==> src/rtl/key_pkg.sv <==
// Shared definitions for the key handling blocks: gesture FSM states,
// the active level of the key and the millisecond divider helper.
package key_pkg;

    typedef enum logic [2:0] {
        IDLE,
        PRESS1,
        WAIT2,
        PRESS2,
        HOLD
    } key_state_t;

    localparam logic KEY_PRESSED = 1'b0;

    function automatic int ms_cycles(input int freq);
        return freq / 1000;
    endfunction

endpackage

==> src/rtl/ms_tick_gen.sv <==
// Millisecond timebase: one-cycle tick on the terminal count of a clock
// divider that restarts whenever clr is asserted.
module ms_tick_gen
    import key_pkg::*;
#(
    parameter int CLK_FREQ_HZ = 50_000_000
) (
    input  logic sys_clk,
    input  logic sys_rst,
    input  logic clr,
    output logic tick
);

    localparam int CYCLES = ms_cycles(CLK_FREQ_HZ);
    localparam int DIV_W  = (CYCLES > 1) ? $clog2(CYCLES) : 1;
    localparam logic [DIV_W-1:0] LAST = DIV_W'(CYCLES - 1);

    if (CYCLES < 1) begin : g_bad_freq
        $fatal(1, "ms_tick_gen: CLK_FREQ_HZ must be at least 1000");
    end

    logic [DIV_W-1:0] div;

    always_ff @(posedge sys_clk or posedge sys_rst) begin
        if (sys_rst) begin
            div <= '0;
        end else if (clr || div == LAST) begin
            div <= '0;
        end else begin
            div <= div + DIV_W'(1);
        end
    end

    assign tick = (div == LAST);

endmodule

==> src/rtl/key_event_decoder.sv <==
// Classifies debounced key activity into short press, double click,
// long press and auto-repeat pulses, all registered and one cycle wide.
module key_event_decoder
    import key_pkg::*;
#(
    parameter int CLK_FREQ_HZ = 50_000_000,
    parameter int LONG_MS     = 1000,
    parameter int DOUBLE_MS   = 300,
    parameter int REPEAT_MS   = 200
) (
    input  logic sys_clk,
    input  logic sys_rst,
    input  logic key_value,
    input  logic key_flag,
    output logic short_press,
    output logic double_click,
    output logic long_press,
    output logic repeat_press,
    output logic busy
);

    localparam int MAX_LD = (LONG_MS > DOUBLE_MS) ? LONG_MS : DOUBLE_MS;
    localparam int MAX_MS = (MAX_LD > REPEAT_MS) ? MAX_LD : REPEAT_MS;
    localparam int CNT_W  = (MAX_MS > 0) ? $clog2(MAX_MS + 1) : 1;

    localparam logic [CNT_W-1:0] LONG_T   = CNT_W'(LONG_MS - 1);
    localparam logic [CNT_W-1:0] DOUBLE_T = CNT_W'(DOUBLE_MS - 1);
    localparam logic [CNT_W-1:0] REPEAT_T = CNT_W'(REPEAT_MS - 1);

    if (LONG_MS < 1 || DOUBLE_MS < 1 || REPEAT_MS < 1) begin : g_bad_ms
        $fatal(1, "key_event_decoder: LONG_MS, DOUBLE_MS and REPEAT_MS must be nonzero");
    end

    key_state_t       state;
    logic [CNT_W-1:0] ms_cnt;
    logic             tick;
    logic             restart;
    logic             press_ev;
    logic             release_ev;
    logic             to_long;
    logic             to_double;
    logic             to_repeat;

    assign press_ev   = key_flag & (key_value == KEY_PRESSED);
    assign release_ev = key_flag & (key_value != KEY_PRESSED);
    assign to_long    = tick && (ms_cnt == LONG_T);
    assign to_double  = tick && (ms_cnt == DOUBLE_T);
    assign to_repeat  = tick && (ms_cnt == REPEAT_T);
    assign busy       = (state != IDLE);

    // Any state change (or a repeat in HOLD) restarts the timebase so each
    // duration is measured from the cycle after the triggering event.
    always_comb begin
        restart = 1'b0;
        unique case (state)
            IDLE:    restart = press_ev;
            PRESS1:  restart = release_ev | to_long;
            WAIT2:   restart = press_ev | to_double;
            PRESS2:  restart = release_ev | to_long;
            HOLD:    restart = release_ev | to_repeat;
            default: restart = 1'b1;
        endcase
    end

    ms_tick_gen #(
        .CLK_FREQ_HZ(CLK_FREQ_HZ)
    ) u_tick (
        .sys_clk(sys_clk),
        .sys_rst(sys_rst),
        .clr    (restart),
        .tick   (tick)
    );

    always_ff @(posedge sys_clk or posedge sys_rst) begin
        if (sys_rst) begin
            ms_cnt <= '0;
        end else if (restart) begin
            ms_cnt <= '0;
        end else if (tick && ms_cnt != {CNT_W{1'b1}}) begin
            ms_cnt <= ms_cnt + CNT_W'(1);
        end
    end

    // Events are tested before timeouts so a coincident event suppresses the pulse.
    always_ff @(posedge sys_clk or posedge sys_rst) begin
        if (sys_rst) begin
            state        <= IDLE;
            short_press  <= 1'b0;
            double_click <= 1'b0;
            long_press   <= 1'b0;
            repeat_press <= 1'b0;
        end else begin
            short_press  <= 1'b0;
            double_click <= 1'b0;
            long_press   <= 1'b0;
            repeat_press <= 1'b0;
            unique case (state)
                IDLE: begin
                    if (press_ev) state <= PRESS1;
                end
                PRESS1: begin
                    if (release_ev) begin
                        state <= WAIT2;
                    end else if (to_long) begin
                        long_press <= 1'b1;
                        state      <= HOLD;
                    end
                end
                WAIT2: begin
                    if (press_ev) begin
                        state <= PRESS2;
                    end else if (to_double) begin
                        short_press <= 1'b1;
                        state       <= IDLE;
                    end
                end
                PRESS2: begin
                    if (release_ev) begin
                        double_click <= 1'b1;
                        state        <= IDLE;
                    end else if (to_long) begin
                        double_click <= 1'b1;
                        state        <= HOLD;
                    end
                end
                HOLD: begin
                    if (release_ev) begin
                        state <= IDLE;
                    end else if (to_repeat) begin
                        repeat_press <= 1'b1;
                    end
                end
                default: state <= IDLE;
            endcase
        end
    end

endmodule

==> config.mk <==
export PLATFORM = asap7
export DESIGN_NAME = key_event_decoder
export DESIGN_NICKNAME = d
export VERILOG_FILES = /design/src/rtl/key_pkg.sv /design/src/rtl/ms_tick_gen.sv /design/src/rtl/key_event_decoder.sv
export SDC_FILE = /design/constraint.sdc
export NUM_CORES = 1
export LEC_CHECK = 0
export BUFFER_PORTS_ARGS = -buffer_cell BUFx2_ASAP7_75t_R
export CORE_ASPECT_RATIO = 0.5
export CORE_UTILIZATION = 58
export CORNER = WC
export CTS_BUF_LIST = BUFx2_ASAP7_75t_R
export DETAILED_ROUTE_END_ITERATION = 8
export PLACE_DENSITY = 0.78
export SLEW_MARGIN = 0
export SYNTH_ARGS = -nofsm -noshare
export SYNTH_HDL_FRONTEND = slang
export SYNTH_SLANG_ARGS = --single-unit
export TNS_END_PERCENT = 1
==> constraint.sdc <==
# times in ps, capacitances in fF
create_clock -name sys_clk -period 600 [get_ports sys_clk]
set_input_delay 90 -clock sys_clk [delete_from_list [all_inputs] [get_ports sys_clk]]
set_output_delay 90 -clock sys_clk [all_outputs]
set_load 0.5 [all_outputs]
* Word-level counts from Yosys, hierarchy flattened *
Cells that the tools add are included.

operators by class
  bitwise logic cells = 6
  multiplexer cells = 23
  add/sub/neg operators = 2
  equal/unequal tests = 12
  reductions and logical operators = 10

operator list
  kind                                            count
  2-to-1 mux 3 bit                                7
  2-to-1 mux 10 bit                               2
  adder 16 x 1 -> 16 bit, second input constant   1
  == test 16 bit, second input constant           1
  2-to-1 mux 16 bit                               1
  one-hot mux 3 bit (5 select lines)              1
  2-to-1 mux 1 bit                                11
  adder 10 x 1 -> 10 bit, second input constant   1
  == test 10 bit, second input constant           1
  == test 10 x 8 -> 1 bit, second input constant  1
  == test 10 x 9 -> 1 bit, second input constant  1
  inequality test 10 bit, second input constant   1
  == test 3 x 2 -> 1 bit, second input constant   2
  logical AND 1 bit                               4
  inequality test 2 bit, second input constant    2
  one-hot mux 1 bit (4 select lines)              1
  == test 3 x 1 -> 1 bit, second input constant   1
  == test 3 bit, second input constant            1
  logical NOT 3 bit                               1
  inequality test 3 bit, second input constant    1
  bitwise OR 1 bit                                3
  AND reduction 3 bit                             1
  nonzero test 3 bit                              1
  bitwise AND 1 bit                               2
  other kinds (4)                                 4

word-level totals
  bits in registers = 33
  bits of input ports = 4

* Depth between registers and ports, before layout *
Gate-level depths: netlist of the first run.

  depth in word-level cells = 6
  gate-level depth with buffers = 8
  depth with buffers taken out = 5

* Modules after synthesis *
A second synthesis of the first run with hierarchy kept.

unflattened totals
  cells, all modules = 197
  area, all modules = 27.877 um^2

modules (own cells, without submodules)
  module             seq. area each (um^2)  instances  cells each  area each (um^2)
  key_event_decoder  6.444                  1          117         15.324
  ms_tick_gen        6.065                  1          80          12.553

* Worst setup path after synthesis of the first run *
Ideal clock, no wire load.

  kind = register to register
  from = register u_tick.div[1]
  to = register double_click
  data arrival time = 464.0 ps
  library setup time = 35.0 ps
  data required time = 565.0 ps
  buffers on the path = 2
  clock period less this slack = 499.0 ps
  stages on the path, launching flop included = 8
  slack = 101.0 ps
  path through = DFFASRHQNx1 OR4x2 OR5x1 OR3x2 OA21x2 BUFx12f BUFx12f NOR2x2

between the ends
  cells in the longest elaborated chain, start to end = 5

RTL lines
  element                 RTL line                  RTL
  start, declared         ms_tick_gen.sv:22         logic [DIV_W-1:0] div;
  start signal, assigned  ms_tick_gen.sv:30         div <= div + DIV_W'(1);
  == test 16 bit          ms_tick_gen.sv:34         assign tick = (div == LAST);
  logical AND 1 bit       key_event_decoder.sv:46   assign to_long = tick && (ms_cnt == LONG_T);
  2-to-1 mux 1 bit        key_event_decoder.sv:121  end else if (to_long) begin
  2-to-1 mux 1 bit        key_event_decoder.sv:118  if (release_ev) begin
  2-to-1 mux 1 bit        key_event_decoder.sv:97   unique case (state)
  end signal, assigned    key_event_decoder.sv:94   double_click <= 1'b0;
  end signal, assigned    key_event_decoder.sv:119  double_click <= 1'b1;
  end signal, assigned    key_event_decoder.sv:122  double_click <= 1'b1;
  end, declared           key_event_decoder.sv:16   output logic double_click,

No other way between the ends.
A chain may end at the register's enable or synchronous reset.

* Final worst setup path of the first run *
  from = register u_tick.div[0]
  to = register ms_cnt[8]

between the ends
  cells in the longest elaborated chain, start to end = 5
  elaborated cells on any way between the ends = 11
  those cells by class = eq/ne (1); mux (2); bitwise (3); reduce/logical (5)

RTL lines
  element                                                  RTL line                                                                   RTL
  == test 16 bit *                                         ms_tick_gen.sv:34
  logical AND 1 bit (on tied branches)                     key_event_decoder.sv:47, key_event_decoder.sv:46, key_event_decoder.sv:48
  bitwise OR 1 bit (on tied branches)                      -
  one-hot mux 1 bit (4 select lines)                       key_event_decoder.sv:55                                                    unique case (state)
  2-to-1 mux 10 bit or nonzero test 2 bit (tied branches)  -
  end signal, assigned                                     key_event_decoder.sv:80                                                    ms_cnt <= ms_cnt + CNT_W'(1);
  end, declared                                            key_event_decoder.sv:35                                                    logic [CNT_W-1:0] ms_cnt;

Mark *: on every way between the ends. The rest lies on a longest branch, timed or not.

==> results of run 1 <==
-- kinds of logic after synthesis --
group / synth area share [%]
buffers and inverters: 9.814
other: 0.1429
AOI/OAI and AO/OA: 8.623
DFF: 40.88
xor gates and xnor gates: 5.765
and+or+nand+nor: 34.78
-- worst paths after layout --
check                                from  cells after the start              to  slack (ps)
setup / recovery            u_tick.div[0]                      5       ms_cnt[8]          58
hold / removal                    sys_rst                      2  u_tick.div[14]          53
setup reg to reg            u_tick.div[0]                      5       ms_cnt[8]          58
hold reg to reg            u_tick.div[11]                      2  u_tick.div[12]         124
max in group asynchronous         sys_rst                      2     short_press         483
min in group sys_clk             key_flag                      3        state[1]          76
-- cells in the final DEF, fill, tap and decap left out, types with 10 or more instances in the layout --
master       count
OR5x1           11
BUFx2           14
XNOR2x2         10
NAND2x1         12
INVx1           36
TIEHIx1         33
DFFASRHQNx1     33
OR3x1           15
AO21x1          10
AND3x1          19
-- worst register-to-register path, stage by stage (launching register included) --
cell and delay [ps]:
DFFASRHQNx1 138, OR4x2 94, OR5x1 83, OR3x2 68, OA21x2 93, AND5x1 64
-- Yosys cell counts, types with 5 or more instances --
cell	instances	share of area [%]
DFFASRHQNx1	33	41
NAND2x1	12	3.4
OR3x1	15	4.3
OR5x1	11	4.2
AND3x1	19	5.4
AND4x1	5	1.7
AO21x1	10	2.9
OR4x1	9	3.0
AND4x2	8	3.0
BUFx2	5	1.2
XNOR2x2	10	5.2
OAI21x1	9	3.4
INVx1	37	5.3
AND5x1	9	3.4
NOR2x1	6	1.7
-- per-stage QoR --
stage	worst slack, ps	hold slack, ps
6_report	58.01	52.75
5_1_grt	44.71	56.34
4_1_cts	59.73	58.50
3_5_place_dp	69.96	123.8
3_3_place_gp	76.03	122.4
2_1_floorplan	101.0	113.9
-- report_power, final --
part	leakage [nW]	switching, mW	internal [mW]	total (mW)
clock	6.84	0.0174	0.00771	0.0251
combinational	248	0.0176	0.0161	0.0339
sequential	61.7	0.00788	0.0378	0.0457
-- sequential cells by signal (all words and copies together) (netlist names) --
| signal | cells |
|---|---|
| u_tick.div | 16 |
| ms_cnt | 10 |
| state | 3 |
| double_click | 1 |
| long_press | 1 |
| repeat_press | 1 |
| short_press | 1 |
-- per-layer routing --
metal / track usage, % / wire length [um] / vias to the layer above
M4: 2.831 / 57 / 16
M5: 1.891 / 10 / 0
M6: 0 / 0 / 0
M3: 16.88 / 275 / 135
M2: 18.38 / 204 / 1243
M1: - / - / 843
M7: 0 / 0 / -
-- area by class of cell --
class                      instances  area [sq um]
clock buffer                       5        0.3645
tie                               33         1.443
inverter                          37         1.633
timing repair buffer               9        0.6561
tap                               36         1.050
fill                             290         16.72
sequential                        33         12.51
clock inverter                     3        0.1750
multi-input combinational        142         15.05
==> results.toml, run 1 <==
[critical_path]
crit_required_ps = 676
critical-path-top-delay-family = "simple AND/OR/NAND/NOR gates"
path_cells = "OR4x2 -> OR5x1 -> OR3x2 -> OA21x2 -> AND5x1"
slowest_stage = "DFFASRHQNx1"
cp-end-kind = "register"
cp.arrival_ps = 618
cpPeakStageDelay_ps = 138
start_kind = "register"
criticalPathCategory = "register to register"
cp_num_buf_inv = 0
cp_max_fo = 27

[timing]
clock_skew_ps = 8.979
rsz0062_at_grt = "false"
fmax_mhz = 1845
drv_slew = 0
hold_viol_final = 0
tns_ps = 0
setup_viol_count_final = 0
worst_slew_pin_slew_ps = 222.9
relSlewSlack_pct = 30.35
fin_crit_sh_pct = 90.33
final.min_clock_period_ps = 542.0

[synth]
synth_flop_cell = "DFFASRHQNx1"
yosys_warnings = 1
synthArstFlopShare_pct = 100.0
syn-cell-area_sq_um = 30.60
syn_avg_cell_area_sq_um = 0.1372
synth_seq_area_share_pct = 40.88
synth_cell_types = 32
ys_ff_latch = 33
syn_inst = 223

[finish]
diodes = 0
drive_gt1_share_pct = 19.47
syn_to_final_growth_pct = 7.434
fin_nets = 265
finalInstanceArea_sq_um = 32.88
final_util_pct = 66.28
finalNonFillerCells = 298

[floorplanning]
die_h_um = 7.136
dieArea_sq_um = 87.57
num_io_pins = 9
start_util_pct = 61.70
die_w_um = 12.27
row_count = 18
core-area_sq_um = 49.60

[grt]
grt_pass1_vias = 2056
overflow = 0
grt_first_pass_wirelength_um = 919
grt_max_degree = 34
track_usage_pct = 8.183

[clock_tree]
h-tree-depth = 2
cts_root_buffer = "BUFx2"
clock_path_buffers = 2
cts_sinks = 33
clkTransAtPathRegs_ps = 52
ctsHoldBuffers = 0
cts_setup_buffers = 0
cts_tree = "done"
cts_buffers = 5
clock_latency_ps = 79
post_cts_resized = 0

[routing]
drc = 0
wl_um = 548
avgViaCountPerCell = 7.507
wire_per_inst_um = 1.839
vias = 2237
drtIter0Drc = 44
postRouteAntennaNets = 0
first_pass_iters = 2

[power]
p_leak_nw = 316.6
p_per_area_nw_per_um2 = 3187
peakVddDrop_mv = 1.318
power_mw = 0.1048

[placed_design]
gp_congestion = 0.5248
dp.cells = 290
placedInstanceArea_sq_um = 32.34
portBuffers = 8
hpwl_um = 389.1

[flow_run]
maxCapViolCount = 0

[worst_hold_path]
holdCritPathClass = "input port to async pin"

[status]
status = "completed"
Power figures use the tool's default switching activity.
==> run 2: changes to the inputs <==
--- a/config.mk
+++ b/config.mk
@@ -5,7 +5,7 @@
 export SDC_FILE = /design/constraint.sdc
 export NUM_CORES = 1
 export LEC_CHECK = 0
-export BUFFER_PORTS_ARGS = -buffer_cell BUFx2_ASAP7_75t_R
+export BUFFER_PORTS_ARGS = -buffer_cell BUFx4_ASAP7_75t_R
 export CORE_ASPECT_RATIO = 0.5
 export CORE_UTILIZATION = 58
 export CORNER = WC
==> run 2 against run 1 <==
Net effect:
- cell count decreased by 0.34%
- power fell by 0.43%
- non-clock buffer count unchanged
- routed wire length shrank 5.3%
- sequential power hardly changed
- worst setup slack got worse by 1.5 ps
- sequential cell count unchanged
- first-iteration DRC count increased by 34%
- highest routed layer unchanged
- register-to-register slack is essentially flat
- combinational power is 1% higher
- die area unchanged
- largest cell class unchanged
==> results.toml, run 2 (synthesized netlist as in run 1, its figures left out) <==
[routing]
wire_per_inst_um = 1.747
m4WireLength_um = 66
drc = 0
first_pass_iters = 3
m2_length_um = 196
avgViaCountPerCell = 7.404
drtIter0Drc = 59
postRouteAntennaNets = 0
wl_um = 519
routed-wl-m3_um = 247
vias = 2199

[power]
p_leak_nw = 326.6
p_per_area_nw_per_um2 = 3155
power_mw = 0.1043
peakVddDrop_mv = 1.331

[status]
status = "completed"

[timing]
relSlewSlack_pct = 33.55
worst_slew_pin_slew_ps = 212.6
fin_ws_ps = 56.54
rsz0062_at_grt = "false"
fmax_mhz = 1840
tns_ps = 0
clock_skew_ps = 6.979
hold_viol_final = 0
final.min_clock_period_ps = 543.5
drv_slew = 0
fin_crit_sh_pct = 90.58
setup_viol_count_final = 0

[finish]
layout_commonest_cell = "INVx1"
diodes = 0
drive_gt1_share_pct = 19.16
top_register = "u_tick.div"
syn_to_final_growth_pct = 8.053
final_util_pct = 66.67
nFillCells = 277
fin_nets = 265
finalInstanceArea_sq_um = 33.07
largest_reg_flops = 16
final_cell_mix = "INVx1, DFFASRHQNx1, TIEHIx1"
top_regs = "u_tick.div (16), ms_cnt (10), state (3)"

[critical_path]
r2r_end = "ms_cnt[7]"
cp_num_buf_inv = 0
cp-end-kind = "register"
cpPeakStageDelay_ps = 137
worst_r2r_startpoint = "u_tick.div[0]"
path_cells = "OR4x2 -> OR5x1 -> OR3x2 -> OA21x2 -> AND5x1"
start_kind = "register"
cp.arrival_ps = 614
crit_required_ps = 670
ff2ff_path_depth = 5
slowest_stage = "DFFASRHQNx1"
critical-path-top-delay-family = "simple AND/OR/NAND/NOR gates"
cp_max_fo = 27
ff2ff_setup_slack_ps = 57
criticalPathCategory = "register to register"

[clock_tree]
cts_sinks = 33
ctsHoldBuffers = 0
cts_tree = "done"
clock_path_buffers = 2
clkTransAtPathRegs_ps = 46
cts_buffers = 5
cts_setup_buffers = 0
h-tree-depth = 2
cts_root_buffer = "BUFx2"
clock_latency_ps = 75
post_cts_resized = 0

[floorplanning]
start_util_pct = 61.70
die_w_um = 12.27
core-area_sq_um = 49.60
num_io_pins = 9
die_h_um = 7.136
dieArea_sq_um = 87.57
row_count = 18

[grt]
grt_first_pass_wirelength_um = 868
track_usage_pct = 7.673
grt_pass1_vias = 1920
overflow = 0
grt_max_degree = 34

[placed_design]
preCtsSetupSlack_ps = 71.04
placedInstanceArea_sq_um = 32.57
gp_congestion = 0.5221
hpwl_um = 374.8
portBuffers = 8

[flow_run]
maxCapViolCount = 0

[worst_hold_path]
holdCritPathClass = "input port to async pin"
[run 2: cell count changes in the layout (fill, tap and decap cells not counted)]
cell and delta:
BUFx4 +8, BUFx2 -7, INVx2 -2
[run 2: how the worst max path moves through the flow]
stage               depth (start not counted)      endpoint     startpoint  slack (ps)
floorplan                                   7  double_click  u_tick.div[1]         101
global placement                            5     ms_cnt[6]  u_tick.div[0]          76
detailed placement                          5     ms_cnt[6]  u_tick.div[0]          71
CTS                                         5     ms_cnt[6]  u_tick.div[0]          64
global route                                5     ms_cnt[7]  u_tick.div[0]          51
finish                                      5     ms_cnt[7]  u_tick.div[0]          57
[run 2: stage by stage]
step,cells,hold WS (ps)
2_1_floorplan,255,113.9
3_3_place_gp,290,122.6
3_5_place_dp,290,124.7
4_1_cts,297,73.15
5_1_grt,297,72.23
6_report,297,70.24
[run 2: per-layer routing]
layer / share of wire, % / vias up / track usage (%)
M1: - / 842 / -
M2: 38 / 1202 / 18.14
M3: 48 / 144 / 15.15
M4: 13 / 11 / 2.922
M5: 1.5 / 0 / 1.344
M6: 0 / 0 / 0
M7: 0 / - / 0
[run 2: layout make-up]
type                       instances  area [sq um]  share of cell area (%)
tap                               36         1.050                   3.175
inverter                          37         1.633                   4.938
sequential                        33         12.51                   37.83
clock inverter                     1       0.05832                  0.1764
multi-input combinational        142         15.05                   45.50
timing repair buffer               9        0.8894                   2.690
tie                               33         1.443                   4.365
clock buffer                       6        0.4374                   1.323
[run 2: where the power goes]
group          leakage, nW  total [mW]  internal, mW  switching (mW)
sequential            61.7      0.0456        0.0378         0.00775
clock                 6.36      0.0243       0.00827          0.0160
combinational          258      0.0344        0.0169          0.0173
